The PDK used here is ASAP7 with modified .lib files: the timing, capacitance and power values were changed, while the .lef, .gds and wire RC files are unchanged. All results below are for the modified .lib, and differ from what the original PDK gives.

`src/rtl/voice_mixer_pkg.sv`:
```
// Shared definitions for the voice mixer and later effect stages:
// sample width, saturation limits, mixer state encoding and default timeout.
package voice_mixer_pkg;

    localparam int SAMPLE_W        = 16;
    localparam int SUM_W           = SAMPLE_W + 2;
    localparam int TIMEOUT_DEFAULT = 64;

    localparam logic signed [SAMPLE_W-1:0] SAT_MAX = 16'sh7FFF;
    localparam logic signed [SAMPLE_W-1:0] SAT_MIN = 16'sh8000;

    typedef enum logic [1:0] {
        IDLE    = 2'd0,
        COLLECT = 2'd1,
        SUM     = 2'd2
    } mix_state_e;

endpackage

```
`src/rtl/voice_mixer_sample_saturate.sv`:
```
// Combinational signed clamp from the widened accumulator width down to one
// sample; shared by the mixer and any later effect stage.
module voice_mixer_sample_saturate
    import voice_mixer_pkg::*;
(
    input  logic signed [SUM_W-1:0]    din,
    output logic signed [SAMPLE_W-1:0] dout
);

    localparam logic signed [SUM_W-1:0] MAX_EXT = SUM_W'(SAT_MAX);
    localparam logic signed [SUM_W-1:0] MIN_EXT = SUM_W'(SAT_MIN);

    // Clamp to the representable sample range
    always_comb begin
        dout = din[SAMPLE_W-1:0];
        if (din > MAX_EXT) begin
            dout = SAT_MAX;
        end else if (din < MIN_EXT) begin
            dout = SAT_MIN;
        end else begin
            dout = din[SAMPLE_W-1:0];
        end
    end

endmodule

```
`src/rtl/voice_mixer.sv`:
```
// Per-frame voice mixer: gathers one sample per enabled voice, sums, shifts,
// saturates and hands the result to the codec with a one-cycle ready pulse.
module voice_mixer
    import voice_mixer_pkg::*;
#(
    parameter int NUM_VOICES = 3,
    parameter int TIMEOUT    = TIMEOUT_DEFAULT
) (
    input  logic                           clk,
    input  logic                           reset,
    input  logic                           generate_next_sample,
    input  logic [NUM_VOICES-1:0]          voice_enable,
    input  logic [NUM_VOICES*SAMPLE_W-1:0] voice_sample,
    input  logic [NUM_VOICES-1:0]          voice_valid,
    input  logic [1:0]                     master_shift,
    output logic [SAMPLE_W-1:0]            mix_sample,
    output logic                           mix_ready,
    output logic                           underrun,
    output logic                           overrun
);

    localparam int CNT_W = $clog2(TIMEOUT) + 1;

    mix_state_e                  state_r, state_next_s;
    logic [NUM_VOICES-1:0]       got_r, got_upd_s;
    logic signed [SAMPLE_W-1:0]  cap_r [NUM_VOICES];
    logic [CNT_W-1:0]            cnt_r;
    logic                        timed_out_r;
    logic                        all_got_s, timeout_hit_s;
    logic signed [SUM_W-1:0]     sum_s, shifted_s;
    logic signed [SAMPLE_W-1:0]  sat_s;
    logic signed [SAMPLE_W-1:0]  mix_sample_r, mix_next_s;
    logic                        ready_r, ready_next_s;
    logic                        underrun_r, underrun_next_s;
    logic                        overrun_r, overrun_next_s;

    // Capture-progress view including strobes arriving this cycle
    always_comb begin
        got_upd_s     = got_r | voice_valid;
        all_got_s     = &got_upd_s;
        timeout_hit_s = (cnt_r == CNT_W'(TIMEOUT - 1));
    end

    // State register
    always_ff @(posedge clk) begin
        if (reset) begin
            state_r <= IDLE;
        end else begin
            state_r <= state_next_s;
        end
    end

    // Next-state decode
    always_comb begin
        state_next_s = state_r;
        case (state_r)
            IDLE: begin
                if (generate_next_sample) state_next_s = COLLECT;
                else                      state_next_s = IDLE;
            end
            COLLECT: begin
                if (all_got_s || timeout_hit_s) state_next_s = SUM;
                else                            state_next_s = COLLECT;
            end
            SUM:     state_next_s = IDLE;
            default: state_next_s = IDLE;
        endcase
    end

    // Capture registers, got flags, timeout counter; disabled voices pre-marked as got
    always_ff @(posedge clk) begin
        if (reset) begin
            got_r       <= '0;
            cnt_r       <= '0;
            timed_out_r <= 1'b0;
            for (int i = 0; i < NUM_VOICES; i++) cap_r[i] <= '0;
        end else begin
            case (state_r)
                IDLE: begin
                    if (generate_next_sample) begin
                        got_r       <= ~voice_enable;
                        cnt_r       <= '0;
                        timed_out_r <= 1'b0;
                        for (int i = 0; i < NUM_VOICES; i++) cap_r[i] <= '0;
                    end
                end
                COLLECT: begin
                    for (int i = 0; i < NUM_VOICES; i++) begin
                        if (!got_r[i] && voice_valid[i]) begin
                            cap_r[i] <= voice_sample[SAMPLE_W*i +: SAMPLE_W];
                        end
                    end
                    got_r <= got_upd_s;
                    cnt_r <= cnt_r + CNT_W'(1);
                    if (timeout_hit_s && !all_got_s) timed_out_r <= 1'b1;
                end
                default: begin
                end
            endcase
        end
    end

    // Widened signed sum of captures followed by the master attenuation
    always_comb begin
        sum_s = '0;
        for (int i = 0; i < NUM_VOICES; i++) begin
            sum_s = sum_s + SUM_W'(cap_r[i]);
        end
        shifted_s = sum_s >>> master_shift;
    end

    voice_mixer_sample_saturate u_sat (
        .din  (shifted_s),
        .dout (sat_s)
    );

    // Output decode: result and pulses are produced only from SUM
    always_comb begin
        ready_next_s    = 1'b0;
        underrun_next_s = 1'b0;
        mix_next_s      = mix_sample_r;
        overrun_next_s  = generate_next_sample && (state_r != IDLE);
        if (state_r == SUM) begin
            ready_next_s    = 1'b1;
            underrun_next_s = timed_out_r;
            mix_next_s      = sat_s;
        end else begin
            ready_next_s    = 1'b0;
            underrun_next_s = 1'b0;
            mix_next_s      = mix_sample_r;
        end
    end

    // Registered outputs
    always_ff @(posedge clk) begin
        if (reset) begin
            mix_sample_r <= '0;
            ready_r      <= 1'b0;
            underrun_r   <= 1'b0;
            overrun_r    <= 1'b0;
        end else begin
            mix_sample_r <= mix_next_s;
            ready_r      <= ready_next_s;
            underrun_r   <= underrun_next_s;
            overrun_r    <= overrun_next_s;
        end
    end

    assign mix_sample = mix_sample_r;
    assign mix_ready  = ready_r;
    assign underrun   = underrun_r;
    assign overrun    = overrun_r;

endmodule
```
`config.mk`:
```
export PLATFORM = asap7
export DESIGN_NAME = voice_mixer
export DESIGN_NICKNAME = d
export VERILOG_FILES = /design/src/rtl/voice_mixer_pkg.sv /design/src/rtl/voice_mixer_sample_saturate.sv /design/src/rtl/voice_mixer.sv
export SDC_FILE = /design/constraint.sdc
export NUM_CORES = 1
export LEC_CHECK = 0
export BUFFER_PORTS_ARGS = -buffer_cell BUFx2_ASAP7_75t_R
export CORE_UTILIZATION = 55
export CORNER = TC
export DETAILED_ROUTE_END_ITERATION = 7
export PLACE_DENSITY = 0.83
export SLEW_MARGIN = 5
export SYNTH_ARGS = -nofsm -noshare
export SYNTH_HDL_FRONTEND = slang
export SYNTH_SLANG_ARGS = --single-unit
export TC_NLDM_LIB_FILES = /design/modified/asap7sc7p5t_AO_RVT_TT_nldm_211120.lib /design/modified/asap7sc7p5t_INVBUF_RVT_TT_nldm_220122.lib /design/modified/asap7sc7p5t_OA_RVT_TT_nldm_211120.lib /design/modified/asap7sc7p5t_SIMPLE_RVT_TT_nldm_211120.lib /design/modified/asap7sc7p5t_SEQ_RVT_TT_nldm_220123.lib
```
`constraint.sdc`:
```
# times in ps, capacitances in fF
create_clock -name clk -period 1255 [get_ports clk]
set_input_delay 62.75 -clock clk [delete_from_list [all_inputs] [get_ports clk]]
set_output_delay 62.75 -clock clk [all_outputs]
set_load 1 [all_outputs]
```
`asap7_excerpts/config.mk`:
```
# Excerpt of asap7/config.mk
# A value set with ?= is a default, which the design's own settings replace.
export DONT_USE_CELLS          = *x1p*_ASAP7* *xp*_ASAP7*
export DONT_USE_CELLS          += SDF* ICG*
export PLACE_DENSITY ?= 0.60
export MIN_ROUTING_LAYER       ?= M2
export MIN_CLK_ROUTING_LAYER   ?= M4
export MAX_ROUTING_LAYER       ?= M7
```
`asap7_excerpts/tech.lef`:
```
# Excerpt of asap7/lef/asap7_tech_1x_201209.lef
LAYER M2
  TYPE ROUTING ;
  DIRECTION HORIZONTAL ;
  WIDTH 0.018 ;
  PITCH 0.045 0.036 ;
END M2
LAYER M3
  TYPE ROUTING ;
  DIRECTION VERTICAL ;
  PITCH 0.036 ;
  WIDTH 0.018 ;
END M3
LAYER M4
  TYPE ROUTING ;
  DIRECTION HORIZONTAL ;
  PITCH 0.048 ;
  WIDTH 0.024 ;
END M4
LAYER M5
  TYPE ROUTING ;
  DIRECTION VERTICAL ;
  PITCH 0.048 ;
  WIDTH 0.024 ;
END M5
LAYER M6
  TYPE ROUTING ;
  DIRECTION HORIZONTAL ;
  PITCH 0.064 ;
  WIDTH 0.032 ;
END M6
LAYER M7
  TYPE ROUTING ;
  DIRECTION VERTICAL ;
  PITCH 0.064 ;
  WIDTH 0.032 ;
  TYPE ROUTING ;
  DIRECTION VERTICAL ;
END M7
# Excerpt of asap7/lef/asap7sc7p5t_28_R_1x_220121a.lef
SITE asap7sc7p5t
  CLASS CORE ;
  SIZE 0.054 BY 0.270 ;
END asap7sc7p5t
```
`asap7_excerpts/setRC.tcl`:
```
# Excerpt of asap7/setRC.tcl
# Resistance in kohm and capacitance in fF, per um of wire. Final timing uses extracted values instead.
set_layer_rc -layer M2 -resistance 4.62311E-02 -capacitance 1.84542E-01
set_layer_rc -layer M3 -resistance 3.63251E-02 -capacitance 1.53955E-01
set_layer_rc -layer M4 -resistance 2.03083E-02 -capacitance 1.89434E-01
set_layer_rc -layer M5 -resistance 1.93005E-02 -capacitance 1.71593E-01
set_layer_rc -layer M6 -resistance 1.18619E-02 -capacitance 1.76146E-01
set_layer_rc -layer M7 -resistance 1.25311E-02 -capacitance 1.47030E-01
set_wire_rc -signal -resistance 3.23151E-02 -capacitance 1.73323E-01
set_wire_rc -clock -resistance 5.13971E-02 -capacitance 1.44549E-01
```
`asap7_excerpts/modified/cells.lib`:
```
/* modified .lib (not the original values) */
/* Excerpt of the modified library that the flow read. It holds, for a selection of cell families,
   the type with the most total area after synthesis (run 1). Some cells of the worst setup path
   after layout (run 1) are included. Delay tables are given for some arcs of that path, cut to the
   rows and columns near its slews and loads. Where several tables fit an arc's edges, the slowest
   sets its delay; tables that set no delay on this path are left out. Further tables are examples,
   with their first few index points only. Units and nominal conditions, the same in each file, are
   given once. Other cells, attributes and tables are omitted. */
/* /design/modified/asap7sc7p5t_AO_RVT_TT_nldm_211120.lib (modified) */
library (asap7sc7p5t_AO_RVT_TT_nldm_211120) {
  delay_model : table_lookup;
  capacitive_load_unit (1,ff);
  leakage_power_unit : "1pW";
  time_unit : "1ps";
  voltage_unit : "1V";
  nom_voltage : 0.7;
  lu_table_template (delay_template_7x7_x1) {
    variable_1 : input_net_transition;
    variable_2 : total_output_net_capacitance;
  }
  power_lut_template (power_template_7x7_x1) {
    variable_1 : input_transition_time;
    variable_2 : total_output_net_capacitance;
  }
  cell (AO22x1_ASAP7_75t_R) {
    area : 0.13122;
    leakage_power () {
      value : 76.7725;
    }
    pin (Y) {
      direction : output;
      function : "(A1 * A2) + (B1 * B2)";
      internal_power () {
        related_pin : "B2";
        when : "(!A1 * !A2 * B1)";
        rise_power (power_template_7x7_x1) {
          index_1 ("5, 10, 20");
          index_2 ("0.72, 1.44");
          values ( \
            "0.111011, 0.115561", \
            "0.107984, 0.11207", \
            "0.102868, 0.105557" \
          );
        }
      }
    }
    pin (A1) {
      direction : input;
      capacitance : 0.306095;
    }
    pin (A2) {
      direction : input;
      capacitance : 0.335032;
    }
    pin (B1) {
      direction : input;
      capacitance : 0.325484;
    }
    pin (B2) {
      direction : input;
      capacitance : 0.347222;
    }
  }
  cell (AOI211x1_ASAP7_75t_R) {
    area : 0.17496;
    pin (Y) {
      direction : output;
      function : "(!A1 * !B * !C) + (!A2 * !B * !C)";
      timing () {
        related_pin : "A2";
        timing_sense : negative_unate;
        timing_type : combinational;
        cell_fall (delay_template_7x7_x1) {
          index_1 ("40, 80, 160");
          index_2 ("5.76, 11.52");
          values ( \
            "75.3599, 119.762", \
            "93.8166, 138.183", \
            "124.638, 175.413" \
          );
        }
      }
    }
    pin (A1) {
      direction : input;
      capacitance : 0.673509;
    }
    pin (A2) {
      direction : input;
      capacitance : 0.742148;
    }
    pin (B) {
      direction : input;
      capacitance : 0.722151;
    }
    pin (C) {
      direction : input;
      capacitance : 0.790636;
    }
  }
}
/* /design/modified/asap7sc7p5t_INVBUF_RVT_TT_nldm_220122.lib (modified) */
library (asap7sc7p5t_INVBUF_RVT_TT_nldm_211120) {
  lu_table_template (delay_template_7x7_x1) {
    variable_1 : input_net_transition;
    variable_2 : total_output_net_capacitance;
  }
  power_lut_template (power_template_7x7_x1) {
    variable_1 : input_transition_time;
    variable_2 : total_output_net_capacitance;
  }
  cell (BUFx2_ASAP7_75t_R) {
    area : 0.0729;
    leakage_power () {
      value : 107.777;
    }
    pin (Y) {
      direction : output;
      function : "A";
      timing () {
        related_pin : "A";
        timing_sense : positive_unate;
        timing_type : combinational;
        cell_rise (delay_template_7x7_x1) {
          index_1 ("5, 10");
          index_2 ("1.44, 2.88");
          values ( \
            "18.1674, 21.7244", \
            "20.0745, 23.5567" \
          );
        }
      }
    }
    pin (A) {
      direction : input;
      capacitance : 0.539622;
    }
  }
  cell (INVx1_ASAP7_75t_R) {
    area : 0.04374;
    leakage_power () {
      value : 48.0893;
    }
    pin (Y) {
      direction : output;
      function : "!A";
      timing () {
        related_pin : "A";
        timing_sense : negative_unate;
        timing_type : combinational;
        cell_rise (delay_template_7x7_x1) {
          index_1 ("5, 10");
          index_2 ("0.72, 1.44");
          values ( \
            "7.39065, 10.5301", \
            "9.30832, 12.429" \
          );
        }
      }
      internal_power () {
        related_pin : "A";
        rise_power (power_template_7x7_x1) {
          index_1 ("5, 10, 20");
          index_2 ("0.72, 1.44");
          values ( \
            "0.0741614, 0.0761018", \
            "0.0709046, 0.0727352", \
            "0.0697626, 0.0709198" \
          );
        }
      }
    }
    pin (A) {
      direction : input;
      capacitance : 0.68812;
    }
  }
}
/* /design/modified/asap7sc7p5t_OA_RVT_TT_nldm_211120.lib (modified) */
library (asap7sc7p5t_OA_RVT_TT_nldm_211120) {
  lu_table_template (delay_template_7x7_x1) {
    variable_1 : input_net_transition;
    variable_2 : total_output_net_capacitance;
  }
  cell (OA21x2_ASAP7_75t_R) {
    area : 0.10206;
    leakage_power () {
      value : 129.81;
    }
    pin (Y) {
      direction : output;
      function : "(A1 * B) + (A2 * B)";
    }
    pin (A1) {
      direction : input;
      capacitance : 0.615699;
    }
    pin (A2) {
      direction : input;
      capacitance : 0.649229;
    }
    pin (B) {
      direction : input;
      capacitance : 0.635646;
    }
  }
  cell (OA221x2_ASAP7_75t_R) {
    area : 0.23328;
    pin (Y) {
      direction : output;
      function : "(A1 * B1 * C) + (A1 * B2 * C) + (A2 * B1 * C) + (A2 * B2 * C)";
      timing () {
        related_pin : "B2";
        timing_sense : positive_unate;
        timing_type : combinational;
        when : "(A1 * !A2 * !B1 * C)";
        cell_fall (delay_template_7x7_x1) {
          index_1 ("20, 40, 80");
          index_2 ("1.44, 2.88");
          values ( \
            "37.9623, 42.0868", \
            "44.9547, 49.06", \
            "56.8335, 61.1617" \
          );
        }
      }
    }
    pin (A1) {
      direction : input;
      capacitance : 0.96132;
    }
    pin (A2) {
      direction : input;
      capacitance : 1.0302;
    }
    pin (B1) {
      direction : input;
      capacitance : 0.940829;
    }
    pin (B2) {
      direction : input;
      capacitance : 1.01294;
    }
    pin (C) {
      direction : input;
      capacitance : 0.996918;
    }
  }
}
/* /design/modified/asap7sc7p5t_SIMPLE_RVT_TT_nldm_211120.lib (modified) */
library (asap7sc7p5t_SIMPLE_RVT_TT_nldm_211120) {
  lu_table_template (delay_template_7x7_x1) {
    variable_1 : input_net_transition;
    variable_2 : total_output_net_capacitance;
  }
  cell (AND2x2_ASAP7_75t_R) {
    area : 0.08748;
    leakage_power () {
      value : 149.786;
    }
    pin (Y) {
      direction : output;
      function : "(A * B)";
      timing () {
        related_pin : "A";
        timing_sense : positive_unate;
        timing_type : combinational;
        cell_rise (delay_template_7x7_x1) {
          index_1 ("40, 80, 160");
          index_2 ("1.44, 2.88");
          values ( \
            "35.6514, 40.4843", \
            "42.9199, 47.9598", \
            "52.5615, 57.8256" \
          );
        }
      }
    }
    pin (A) {
      direction : input;
      capacitance : 0.483326;
    }
    pin (B) {
      direction : input;
      capacitance : 0.526322;
    }
  }
  cell (FAx1_ASAP7_75t_R) {
    area : 0.20412;
    leakage_power () {
      value : 193.092;
    }
    pin (CON) {
      direction : output;
      function : "(!A * !B) + (!A * !CI) + (!B * !CI)";
      timing () {
        related_pin : "A";
        timing_sense : negative_unate;
        timing_type : combinational;
        when : "(!B * CI)";
        cell_fall (delay_template_7x7_x1) {
          index_1 ("20, 40");
          index_2 ("0.72, 1.44, 2.88");
          values ( \
            "21.5191, 26.365, 36.0269", \
            "26.2183, 31.6248, 41.6275" \
          );
        }
      }
    }
    pin (SN) {
      direction : output;
      function : "(A * B * !CI) + (A * !B * CI) + (!A * B * CI) + (!A * !B * !CI)";
    }
    pin (A) {
      direction : input;
      capacitance : 2.26543;
    }
    pin (B) {
      direction : input;
      capacitance : 2.47592;
    }
    pin (CI) {
      direction : input;
      capacitance : 1.85313;
    }
  }
  cell (NAND2x1_ASAP7_75t_R) {
    area : 0.08748;
    leakage_power () {
      value : 62.9525;
    }
    pin (Y) {
      direction : output;
      function : "(!A) + (!B)";
      timing () {
        related_pin : "A";
        timing_sense : negative_unate;
        timing_type : combinational;
        cell_rise (delay_template_7x7_x1) {
          index_1 ("5, 10, 20");
          index_2 ("0.72, 1.44");
          values ( \
            "12.0374, 15.4759", \
            "14.0273, 17.5786", \
            "18.2708, 21.7552" \
          );
        }
      }
    }
    pin (A) {
      direction : input;
      capacitance : 0.901067;
    }
    pin (B) {
      direction : input;
      capacitance : 0.901201;
    }
  }
  cell (NOR2x1_ASAP7_75t_R) {
    area : 0.08748;
    leakage_power () {
      value : 64.8296;
    }
    pin (Y) {
      direction : output;
      function : "(!A * !B)";
      timing () {
        related_pin : "A";
        timing_sense : negative_unate;
        timing_type : combinational;
        cell_rise (delay_template_7x7_x1) {
          index_1 ("5, 10, 20");
          index_2 ("0.72, 1.44, 2.88");
          values ( \
            "15.5735, 20.2814, 29.5559", \
            "18.0966, 22.8416, 32.1643", \
            "22.1024, 27.3824, 36.7552" \
          );
        }
      }
    }
    pin (A) {
      direction : input;
      capacitance : 0.871183;
    }
    pin (B) {
      direction : input;
      capacitance : 0.884947;
    }
  }
  cell (OR2x2_ASAP7_75t_R) {
    area : 0.08748;
    leakage_power () {
      value : 132.164;
    }
    pin (Y) {
      direction : output;
      function : "(A) + (B)";
    }
    pin (A) {
      direction : input;
      capacitance : 0.542187;
    }
    pin (B) {
      direction : input;
      capacitance : 0.557217;
    }
  }
  cell (OR3x1_ASAP7_75t_R) {
    area : 0.08748;
    pin (Y) {
      direction : output;
      function : "(A) + (B) + (C)";
      timing () {
        related_pin : "A";
        timing_sense : positive_unate;
        timing_type : combinational;
        cell_fall (delay_template_7x7_x1) {
          index_1 ("160, 320");
          index_2 ("0.72, 1.44");
          values ( \
            "88.6282, 95.0728", \
            "116.126, 123.277" \
          );
        }
      }
    }
    pin (A) {
      direction : input;
      capacitance : 0.632915;
    }
    pin (B) {
      direction : input;
      capacitance : 0.591776;
    }
    pin (C) {
      direction : input;
      capacitance : 0.592082;
    }
  }
  cell (XOR2x2_ASAP7_75t_R) {
    area : 0.16038;
    leakage_power () {
      value : 232.116;
    }
    pin (Y) {
      direction : output;
      function : "(A * !B) + (!A * B)";
      timing () {
        related_pin : "B";
        timing_sense : positive_unate;
        timing_type : combinational;
        when : "!A";
        cell_fall (delay_template_7x7_x1) {
          index_1 ("5, 10, 20");
          index_2 ("1.44, 2.88");
          values ( \
            "31.5796, 35.9296", \
            "33.1812, 37.521", \
            "36.361, 40.7044" \
          );
        }
      }
    }
    pin (A) {
      direction : input;
      capacitance : 1.00371;
    }
    pin (B) {
      direction : input;
      capacitance : 1.05951;
    }
  }
}
/* /design/modified/asap7sc7p5t_SEQ_RVT_TT_nldm_220123.lib (modified) */
library (asap7sc7p5t_SEQ_RVT_TT_nldm_220123) {
  lu_table_template (delay_template_7x7) {
    variable_1 : input_net_transition;
    variable_2 : total_output_net_capacitance;
  }
  power_lut_template (passive_power_template_7x1) {
    variable_1 : input_transition_time;
  }
  cell (DFFHQNx1_ASAP7_75t_R) {
    area : 0.2916;
    leakage_power () {
      value : 227.44;
    }
    pin (QN) {
      direction : output;
      function : "IQN";
      timing () {
        related_pin : "CLK";
        timing_sense : non_unate;
        timing_type : rising_edge;
        cell_rise (delay_template_7x7) {
          index_1 ("10, 20, 40");
          index_2 ("2.88, 5.76");
          values ( \
            "100.127, 121.816", \
            "105.439, 127.129", \
            "114.255, 135.939" \
          );
        }
      }
    }
    pin (CLK) {
      direction : input;
      capacitance : 0.536452;
      internal_power () {
        when : "(!D * !QN)";
        fall_power (passive_power_template_7x1) {
          index_1 ("5, 10, 20");
          values ( \
            "0.608267, 0.604629, 0.598376" \
          );
        }
      }
    }
    pin (D) {
      direction : input;
      capacitance : 0.631469;
    }
    ff (IQN,IQNN) {
      clocked_on : "CLK";
      next_state : "!D";
    }
  }
}
```
(results with the modified .lib)
### Use of the excerpt's cells after synthesis (run 1)

Instances and area:

| cell | count | area (sq um) |
|---|---|---|
| DFFHQNx1 | 80 | 23.328 |
| AO22x1 | 48 | 6.299 |
| INVx1 | 97 | 4.243 |
| FAx1 | 16 | 3.266 |
| XOR2x2 | 19 | 3.047 |
| NAND2x1 | 28 | 2.449 |
| OA21x2 | 21 | 2.143 |
| AND2x2 | 23 | 2.012 |
| OR2x2 | 16 | 1.400 |
| BUFx2 | 19 | 1.385 |
| NOR2x1 | 15 | 1.312 |
| OR3x1 | 12 | 1.050 |
| AOI211x1 | 3 | 0.525 |
| OA221x2 | 1 | 0.233 |
| other types (23) | 124 | 16.782 |
| total | 522 | 69.474 |

### Worst setup path after layout (run 1), arc by arc

With extracted wires. A load is pins plus wire; the timer also models wire resistance, so a delay can differ from the table's value at that load.

| launch | value |
|---|---|
| path type | register -> register |
| clock arrival at the launching flip-flop | 68.6 ps |

Arc by arc:

| cell | timing arc | edges | input wire delay (ps) | slew at the input (ps) | load (fF) | arc delay (ps) | arrival at the output (ps) |
|---|---|---|---|---|---|---|---|
| DFFHQNx1 | CLK->QN | rise->rise | 0.0 | 26.5 | 3.37 | 111.9 | 180.5 |
| FAx1 | B->CON | rise->fall | 0.2 | 68.2 | 3.95 | 62.9 | 243.6 |
| FAx1 | CON->SN | fall->rise | 0.0 | 79.9 | 3.27 | 58.9 | 302.5 |
| AND2x2 | A->Y | rise->rise | 0.2 | 120.1 | 2.29 | 50.7 | 353.4 |
| FAx1 | A->CON | rise->fall | 0.1 | 23.4 | 2.30 | 33.0 | 386.5 |
| MAJx2 | C->Y | fall->fall | 0.1 | 67.8 | 2.45 | 51.4 | 438.1 |
| OA221x2 | B2->Y | fall->fall | 0.2 | 22.9 | 0.66 | 36.7 | 475.1 |
| OR3x1 | B->Y | fall->fall | 0.0 | 15.8 | 3.12 | 64.8 | 539.9 |
| OA31x2 | A2->Y | fall->fall | 0.4 | 46.0 | 2.52 | 37.2 | 577.5 |
| OA21x2 | A2->Y | fall->fall | 0.2 | 18.2 | 1.13 | 28.3 | 606.0 |
| XOR2x2 | B->Y | fall->fall | 0.1 | 10.6 | 2.04 | 35.1 | 641.1 |
| AOI221x1 | B1->Y | fall->rise | 0.1 | 16.9 | 2.46 | 35.9 | 677.1 |
| AOI211x1 | A2->Y | rise->fall | 0.1 | 75.3 | 8.81 | 114.9 | 792.1 |
| OR3x1 | A->Y | fall->fall | 0.6 | 173.9 | 1.09 | 94.3 | 887.0 |
| AOI221x1 | B2->Y | fall->rise | 0.1 | 29.0 | 0.74 | 26.3 | 913.5 |

| at the end point | value |
|---|---|
| data arrival time | 913.6 ps |
| required time | 1294.1 ps |
| path slack | 380.5 ps |

(results with the modified .lib)
==> results of run 1 <==
==> critical path: cells and delay by family, from the launching register on <==
| family | cells | cell delay [ps] |
|---|---|---|
| AOI/OAI and AO/OA | 6 | 279 |
| and+or+nand+nor | 3 | 210 |
| adders and majority gates | 3 | 206 |
| DFF | 1 | 112 |
| xor gates and xnor gates | 1 | 35 |
==> path summary, 6_finish.rpt <==
kind,startpoint,endpoint,cells past startpoint
worst max-delay path,cap_r[0][17],mix_sample[12],13
worst min-delay path,voice_sample[13],cap_r[0][13],2
worst max register to register,cap_r[0][17],mix_sample[12],13
worst min register to register,timed_out_r,underrun,3
==> power breakdown <==
part	internal, mW	total, mW	leakage [nW]	switching, mW
combinational	0.0129	0.0300	39.0	0.0170
sequential	0.0837	0.0854	17.5	0.00170
clock	0.0115	0.0392	1.36	0.0278
==> registers in the layout, indices dropped and copies added (netlist names) <==
register     count
cap_r           48
cnt_r            7
got_r            3
mix_ready        1
mix_sample      16
overrun          1
state_r          2
timed_out_r      1
underrun         1
==> metrics by stage <==
stage          hold slack, ps  utilization
3_3_place_gp             92.4        0.612
3_5_place_dp             92.7        0.612
4_1_cts                  8.13        0.624
5_1_grt                  4.35        0.624
6_report                 8.88        0.624
2_1_floorplan            74.3            -
==> synth_stat cells (all sizes together) <==
library cell	n
INV	97
DFFHQN	80
AO22	48
NAND2	28
AND2	23
AO21	22
BUF	22
OA21	21
XOR2	19
AOI221	17
FA	16
NOR2	16
OR2	16
AND3	13
MAJ	13
OR3	12
XNOR2	10
OAI21	8
OA211	7
AO221	6
AOI21	6
AO211	3
AO222	3
AOI211	3
AND4	2
OA31	2
OAI22	2
AND5	1
AO31	1
NOR3	1
OA221	1
OA222	1
OA22	1
OR4	1
==> cells by family (layout without fill, tap and decap cells) <==
kind of cell | after synthesis | in the layout | share of synthesized area
adder cells (fa/ha/maj) | 29 | 29 | 0.0716
AO/OA/AOI/OAI | 152 | 152 | 0.294
flip-flops | 80 | 80 | 0.336
AND/OR/NAND/NOR | 113 | 113 | 0.145
buffers and inverters | 119 | 189 | 0.0865
XOR/XNOR | 29 | 29 | 0.0669
==> routing by layer <==
metal / GRT usage / wire [µm] / vias to the layer above
M5: 0.0333 / 52 / 0
M6: 0 / 0 / 0
M7: 0 / 0 / -
M2: 0.188 / 475 / 2510
M1: - / - / 1877
M3: 0.160 / 560 / 212
M4: 0.0333 / 91 / 51
==> area by class of cell <==
class | instances | area, µm² | area share
Multi-Input combinational cell | 323 | 40.1 | 0.520
Sequential cell | 80 | 23.3 | 0.302
Timing Repair Buffer | 77 | 5.61 | 0.0727
Inverter | 97 | 4.24 | 0.0550
Tap cell | 82 | 2.39 | 0.0310
Clock buffer | 13 | 1.30 | 0.0168
Clock inverter | 2 | 0.175 | 0.00227
==> impl_metrics.csv, run 1 <==
group,metric,value,unit
placed_design,place.gp.congestion,0.518,
route,first_iter_violations,76,
timing,max_slew_margin,0.337,
cts,ctsResizeCount,0,
timing,rsz0062_at_grt,"no",
floorplan,dieArea,175,µm²
finish,final_cell_mix,"INVx1, DFFHQNx1, BUFx2",
setup_path,r2r_slack,381,ps
setup_path,required,1294,ps
cts,htree_num_levels,3,
placed_design,dpl.hpwl,939,µm
finish,stdcell_area,77.2,µm²
synth,synth-seq-area-share,0.336,
finish,layout.nets,663,
timing,slew_viol_final,0,
synth,synth_largest_area_cell,"DFFHQNx1",
placed_design,io_buffer_count,77,
route,routed_wl,1180,µm
status,outcome,"finished clean",
placed_design,placed_cell_area,75.7,µm²
synth,yosys_warnings,1,
setup_path,critPathArrivalTime,914,ps
route,ant_nets,0,
pwr,power.density,2000,nW/µm²
setup_path,cp_max_fo,15,
setup_path,worstSetupEndpointType,"flip-flop",
synth,synth_top_area_frac,0.336,
timing,hold_violations,0,
global_routing,grt.overflow.total,0,
finish,antenna_cells,0,
cts,postCtsHoldBufs,0,
route,dr.pass1.iters,2,
timing,setup_ws,381,ps
synth,synthesis.area,69.5,µm²
synth,synth_area_leaders,"DFFHQNx1, AO22x1, INVx1, AOI221x1, FAx1",
global_routing,grt_use_total,0.0841,
timing,period_needed,874,ps
timing,timing.final.crit_share,0.697,
synth,synth.distinct_cells,37,
global_routing,first_global_vias,4507,
placed_design,dp_slack,390,ps
finish,drive_above_1_share,0.361,
timing,fmax,1140,MHz
finish,n_fill_cell,622,
global_routing,grt_pass1_wl,1970,µm
timing,finalSetupViolCount,0,
floorplan,num_rows,41,
timing,finClkSkew,5.77,ps
synth,avgSynthCellArea,0.133,µm²
cts,cts-root-buf,"BUFx4",
floorplan,core_area,124,µm²
route,post_drt_wl_per_cell,1.75,µm
placed_design,dp_cells,659,
finish,syn2layout_area_growth,11.1,%
pwr,peakVddDrop,1390,µV
pwr,finalPower,0.155,mW
synth,ys_ff_latch,80,
cts,clockBufferDepth,2,
synth,synth_nets,597,
route,num_vias,4650,
floorplan,start_util,0.561,
floorplan,pin_count,78,
setup_path,critPathKind,"reg -> reg",
setup_path,cpPeakStageDelay,122,ps
route,drc,0,
cts,cts_tree,"done",
cts,cts_setup_buffers,0,
setup_path,critPathLaunchType,"flip-flop",
route,post_drt_via_cell_ratio,6.90,
timing,tightest_slew,212,ps
pwr,power_leakage,57.9,nW
run,max-cap-violations,0,
floorplan,die_h,13.2,µm
cts,path_clk_slew,29,ps
finish,finalNonFillerCells,674,
cts,clk_latency,71,ps
setup_path,path_cells,"FAx1 > AND2x2 > FAx1 > MAJx2 > OA221x2 > OR3x1 > OA31x2 > OA21x2 > XOR2x2 > AOI221x1 > AOI211x1 > OR3x1 > AOI221x1",
global_routing,grt_max_degree,27,
hold_path,hold_path.class,"in -> reg",
setup_path,crit_slowest_cell,"FAx1",
cts,cts.sinks,80,
synth,syn_inst,522,
timing,tns,0,ps
finish,layout_commonest_cell,"INVx1",
cts,numCtsBuffers,9,
floorplan,die_w,13.2,µm
Note: power is estimated with default switching activity, not from simulation.
==> inputs of run 2 (changes only) <==
--- a/config.mk
+++ b/config.mk
@@ -5,11 +5,12 @@
 export SDC_FILE = /design/constraint.sdc
 export NUM_CORES = 1
 export LEC_CHECK = 0
+export ABC_AREA = 1
 export BUFFER_PORTS_ARGS = -buffer_cell BUFx2_ASAP7_75t_R
-export CORE_UTILIZATION = 55
+export CORE_UTILIZATION = 54
 export CORNER = TC
 export DETAILED_ROUTE_END_ITERATION = 7
-export PLACE_DENSITY = 0.83
+export PLACE_DENSITY = 0.84
 export SLEW_MARGIN = 5
 export SYNTH_ARGS = -nofsm -noshare
 export SYNTH_HDL_FRONTEND = slang
==> constraint.sdc (replaced) <==
# times in ps, capacitances in fF
create_clock -name clk -period 740 [get_ports clk]
set_input_delay 37 -clock clk [delete_from_list [all_inputs] [get_ports clk]]
set_output_delay 37 -clock clk [all_outputs]
set_load 1 [all_outputs]
(results with the modified .lib)
==> impl_metrics.csv, run 2 <==
group,metric,value,unit
synth,synthTopCellsByCount,"INVx1, DFFHQNx1, NOR2x1, NAND2x1, AO21x1",
timing,hold_violations,0,
synth,avgSynthCellArea,0.116,µm²
setup_path,cp_max_fo,15,
placed_design,io_buffer_count,77,
setup_path,path_cells,"FAx1 > NAND2x1 > INVx1 > FAx1 > INVx1 > AND3x1 > OA21x2 > AOI21x1 > INVx1 > NAND2x1 > NAND3x1 > AOI21x1 > AOI21x1 > OAI21x1 > BUFx3 > NAND2x1 > AOI21x1",
placed_design,dp_cells,836,
synth,synth.distinct_cells,33,
global_routing,grt_max_degree,48,
route,routed_wl,1300,µm
cts,path_clk_slew,29,ps
timing,timing.final.crit_share,0.906,
finish,finalNonFillerCells,869,
timing,slew_viol_final,0,
route,dr.pass1.iters,4,
route,m3WireLength,642,µm
finish,largest_reg_flops,48,
synth,synth.most_common_cell,"INVx1",
route,wl_m4,109,µm
pwr,power_leakage,63.5,nW
setup_path,cp.depth,17,
setup_path,critPathLaunchType,"flip-flop",
synth,synth_largest_area_cell,"DFFHQNx1",
finish,layout.nets,851,
synth,ys.flop_type,"DFFHQNx1",
setup_path,rr_worst_depth,17,
cts,htree_num_levels,3,
floorplan,die_w,14.2,µm
setup_path,critPathKind,"reg -> reg",
setup_path,crit_family,"compound AO/OA/AOI/OAI gates",
setup_path,worst-path-buf-inv,4,
synth,synth_top_area_frac,0.290,
global_routing,grt_pass1_wl,2250,µm
setup_path,crit_slowest_cell,"DFFHQNx1",
route,num_vias,5430,
floorplan,core_area,144,µm²
pwr,peakVddDrop,1110,µV
timing,tns,0,ps
cts,numCtsBuffers,9,
synth,syn_inst,692,
cts,clockBufferDepth,2,
cts,clk_latency,72,ps
setup_path,cpPeakStageDelay,116,ps
placed_design,dpl.hpwl,1060,µm
floorplan,pin_count,78,
synth,async_flop_share,0,
setup_path,r2r_slack,70,ps
pwr,finalPower,0.331,mW
setup_path,rr_startpoint,"cap_r[0][1]",
pwr,power.density,3680,nW/µm²
synth,yosys_warnings,1,
floorplan,start_util,0.557,
timing,hold_ws,5.05,ps
timing,rsz0062_at_grt,"no",
timing,finClkSkew,5.49,ps
synth,synthesis.area,80.4,µm²
finish,largest_register,"cap_r",
placed_design,place.gp.congestion,0.564,
status,outcome,"finished clean",
synth,synth-seq-area-share,0.290,
finish,final_cell_mix,"INVx1, BUFx2, DFFHQNx1",
run,max-cap-violations,0,
global_routing,grt_use_total,0.0854,
finish,drive_above_1_share,0.274,
setup_path,critical_path.endpoint,"mix_sample[4]",
setup_path,r2r_end,"mix_sample[4]",
synth,synth_area_leaders,"DFFHQNx1, INVx1, AO22x1, NOR2x1, OAI21x1",
synth,synth_nets,767,
setup_path,worstSetupEndpointType,"flip-flop",
route,drc,0,
setup_path,path_common_cell,"AOI21x1",
timing,fmax,1490,MHz
timing,tightest_slew,180,ps
route,drt-m2-wl,493,µm
global_routing,grt.overflow.total,0,
timing,period_needed,670,ps
setup_path,required,787,ps
timing,finalSetupViolCount,0,
global_routing,first_global_vias,5352,
cts,cts.sinks,80,
route,first_iter_violations,100,
hold_path,hold_path.class,"in -> reg",
cts,cts_tree,"done",
route,ant_nets,0,
synth,ys_ff_latch,80,
timing,max_slew_margin,0.438,
finish,layout_commonest_cell,"INVx1",
floorplan,die_h,14.2,µm
setup_path,critPathLaunch,"cap_r[0][1]",
route,post_drt_wl_per_cell,1.49,µm
cts,cts-root-buf,"BUFx4",
route,post_drt_via_cell_ratio,6.25,
setup_path,critPathArrivalTime,717,ps
hold_path,worstHoldStart,"voice_sample[4]",
finish,antenna_cells,0,
finish,syn2layout_area_growth,11.9,%
floorplan,dieArea,202,µm²
floorplan,num_rows,44,
run 2: timing repair:
item,in CTS,in global routing
hold buffers,7,7
endpoints found under the hold margin,5,7
setup buffers,0,3
endpoints found under the setup margin,0,15
gates resized for setup,0,0
run 2: metal layers:
| metal | track usage | share of wire |
|---|---|---|
| M7 | 0 | 0 |
| M6 | 0 | 0 |
| M5 | 0.0347 | 0.039 |
| M4 | 0.0257 | 0.084 |
| M3 | 0.174 | 0.49 |
| M2 | 0.182 | 0.38 |
run 2: logic make-up after synthesis:
| family | Yosys count | synth area share |
|---|---|---|
| xor gates and xnor gates | 24 | 0.0480 |
| and+or+nand+nor | 193 | 0.238 |
| adders and majority gates | 18 | 0.0439 |
| AOI/OAI and AO/OA | 185 | 0.262 |
| buffers and inverters | 192 | 0.118 |
| DFF | 80 | 0.290 |
run 2: report_power, final:
part	internal, mW	switching, mW	total [mW]	leakage, nW
Sequential	0.147	0.00417	0.151	17.5
Combinational	0.0405	0.0679	0.108	44.4
Clock	0.0192	0.0521	0.0713	1.58
run 2: worst min-delay path by stage:
| stage | endpoint | slack, ps | cells after the start |
|---|---|---|---|
| 2_1_floorplan | overrun | 40 | 1 |
| 3_3_place_gp | cap_r[0][15] | 62 | 3 |
| 3_5_place_dp | overrun | 64 | 2 |
| 4_1_cts | cnt_r[3] | 0.7 | 2 |
| 5_1_grt | cap_r[0][9] | 0.5 | 3 |
| 6_report | cap_r[0][4] | 5 | 3 |
run 2: metrics by stage:
| step | worst slack (ps) | instance area, µm² | utilization |
|---|---|---|---|
| 2_1_floorplan | 66.4 | 80.4 | - |
| 6_report | 69.5 | 90.0 | 0.624 |
| 3_3_place_gp | 43.0 | 86.9 | 0.602 |
| 4_1_cts | 11.2 | 89.2 | 0.618 |
| 3_5_place_dp | 25.9 | 86.9 | 0.602 |
| 5_1_grt | 42.0 | 90.0 | 0.624 |
run 2: final cells by class:
type,instances,area (µm²)
flip-flops and latches,80,23.3
multi-input cells,420,47.6
fillers,755,54.3
well taps,88,2.57
repair buffers,100,7.42
clock inverters,5,0.671
inverters,165,7.28
clock buffers,11,1.15
run 2: worst min-delay path, stage by stage:
cell	delay (ps)
BUFx2	16
AND2x2	24
AO22x1	26
==> inputs of run 3 (changes only) <==
--- a/config.mk
+++ b/config.mk
@@ -5,12 +5,11 @@
 export SDC_FILE = /design/constraint.sdc
 export NUM_CORES = 1
 export LEC_CHECK = 0
-export ABC_AREA = 1
 export BUFFER_PORTS_ARGS = -buffer_cell BUFx2_ASAP7_75t_R
-export CORE_UTILIZATION = 54
+export CORE_UTILIZATION = 44
 export CORNER = TC
 export DETAILED_ROUTE_END_ITERATION = 7
-export PLACE_DENSITY = 0.84
+export PLACE_DENSITY = 0.73
 export SLEW_MARGIN = 5
 export SYNTH_ARGS = -nofsm -noshare
 export SYNTH_HDL_FRONTEND = slang
==> constraint.sdc (replaced) <==
# times in ps, capacitances in fF
create_clock -name clk -period 560 [get_ports clk]
set_input_delay 28 -clock clk [delete_from_list [all_inputs] [get_ports clk]]
set_output_delay 28 -clock clk [all_outputs]
set_load 1 [all_outputs]
(results with the modified .lib)
==> impl_metrics.csv, run 3 (synthesis gave the netlist of run 1 again) <==
group,metric,value,unit
route,drt-m2-wl,524,µm
run,max-cap-violations,0,
floorplan,num_rows,46,
setup_path,critPathArrivalTime,747,ps
pwr,power.density,3950,nW/µm²
finish,final_cell_mix,"BUFx2, INVx1, DFFHQNx1",
floorplan,die_w,14.6,µm
cts,htree_num_levels,3,
timing,timing.final.crit_share,1.24,
finish,largest_register,"cap_r",
placed_design,placed_cell_area,82.1,µm²
placed_design,dp_slack,-138,ps
floorplan,start_util,0.446,
floorplan,pin_count,78,
cts,cts.sinks,80,
route,num_vias,5325,
placed_design,io_buffer_count,77,
pwr,peakVddDrop,1230,µV
finish,drive_above_1_share,0.512,
route,drc,0,
timing,hold_violations,0,
setup_path,worst-path-buf-inv,2,
route,routed_wl,1340,µm
placed_design,dp_cells,737,
setup_path,cp_max_fo,8,
route,first_iter_violations,87,
placed_design,place.gp.congestion,0.540,
route,m3WireLength,679,µm
pwr,finalPower,0.363,mW
setup_path,crit_slowest_cell,"DFFHQNx1",
route,ant_nets,0,
pwr,power_leakage,75.0,nW
setup_path,critPathLaunchType,"flip-flop",
setup_path,path_cells,"FAx1 > AND2x2 > FAx1 > MAJx2 > OA221x2 > OR3x1 > OA31x2 > OA21x2 > XOR2x2 > AOI221x1 > BUFx3 > OA211x2 > NOR2x2 > BUFx6f > AOI221x1",
route,post_drt_wl_per_cell,1.55,µm
cts,clk_latency,71,ps
timing,period_needed,693,ps
timing,max_slew_margin,0.482,
finish,syn2layout_area_growth,32.2,%
floorplan,die_h,14.6,µm
finish,largest_reg_flops,48,
timing,tightest_slew,166,ps
floorplan,dieArea,212,µm²
cts,numCtsBuffers,9,
cts,cts_tree,"done",
setup_path,rr_startpoint,"cap_r[0][17]",
status,outcome,"finished, violations left",
setup_path,cpPeakStageDelay,112,ps
setup_path,worstSetupEndpointType,"flip-flop",
route,wl_m4,86,µm
hold_path,hold_path.class,"in -> reg",
global_routing,grt_max_degree,27,
route,dr.pass1.iters,4,
finish,layout.nets,842,
setup_path,critPathLaunch,"cap_r[0][17]",
global_routing,grt_use_total,0.0815,
setup_path,required,614,ps
route,post_drt_via_cell_ratio,6.17,
timing,rsz0062_at_grt,"yes",
finish,stdcell_area,91.8,µm²
timing,fmax,1440,MHz
setup_path,critPathKind,"reg -> reg",
cts,cts-root-buf,"BUFx4",
timing,finClkSkew,4.93,ps
global_routing,grt_pass1_wl,2280,µm
finish,layout_commonest_cell,"BUFx2",
placed_design,dpl.hpwl,1030,µm
timing,setup_ws,-133,ps
global_routing,grt.overflow.total,0,
setup_path,crit_family,"compound AO/OA/AOI/OAI gates",
timing,finalSetupViolCount,15,
finish,finalNonFillerCells,863,
timing,slew_viol_final,0,
floorplan,core_area,156,µm²
status,violations,"setup timing",
hold_path,worstHoldStart,"voice_enable[0]",
global_routing,first_global_vias,5438,
finish,final_util,0.590,
finish,antenna_cells,0,
setup_path,r2r_slack,-133,ps
cts,clockBufferDepth,2,
cts,path_clk_slew,27,ps
run 3: changes by cell type in the layout (fill, tap and decap cells not counted), sizes merged, moves of 29 or more:
cell	before	now
NAND2	68	28
BUF	111	265
NOR2	63	16
AOI21	35	6
OAI21	40	8
INV	169	103
run 3: repair_timing:
item                                    in CTS  in global routing
pin swaps                                    9                  8
setup buffers                                4                  2
hold endpoints to repair                    53                  1
cloned                                       1                  0
hold buffers                               103                  1
resized for setup                            2                  1
endpoints found under the setup margin      16                 16
run 3: per-stage QoR:
| step | hold slack, ps | TNS [ps] |
|---|---|---|
| finish | 6.79 | -1964 |
| floorplan | 39.5 | -2804 |
| global route | 3.35 | -2363 |
| CTS | 1.10 | -1978 |
| detailed placement | 58.0 | -2053 |
| global placement | 57.6 | -1766 |
run 3: where the power goes:
part	switching, mW	internal, mW	total [mW]	leakage, nW
sequential	0.00364	0.188	0.191	17.5
combinational	0.0444	0.0411	0.0855	56.3
clock	0.0655	0.0209	0.0864	1.28
run 3: final timing paths:
path | to | depth (start not counted)
setup / recovery | mix_sample[2] | 15
hold / removal | got_r[0] | 4
setup reg to reg | mix_sample[2] | 15
hold reg to reg | underrun | 3
run 3: worst register-to-register path, stage by stage, from the launching register on:
cell,delay (ps)
DFFHQNx1,112
FAx1,74
AND2x2,44
FAx1,32
MAJx2,45
OA221x2,35
OR3x1,56
OA31x2,32
OA21x2,27
XOR2x2,42
AOI221x1,28
BUFx3,34
OA211x2,36
NOR2x2,24
BUFx6f,32
AOI221x1,24
run 3: per-layer routing:
layer / part of all wire / vias to the layer above / track usage
M7: 0 / - / 0
M6: 0 / 0 / 0
M5: 0.035 / 0 / 0.0260
M4: 0.064 / 53 / 0.0274
M3: 0.51 / 201 / 0.171
M2: 0.39 / 2836 / 0.170
M1: - / 2235 / -
run 3: cell type report:
type                            count  area, µm²
Clock inverter                      6      0.437
Inverter                           97       4.26
Sequential cell                    80       23.3
Fill cell                         743       63.8
Clock buffer                        9      0.919
Timing Repair Buffer              256       20.0
Tap cell                           92       2.68
Multi-Input combinational cell    323       40.2
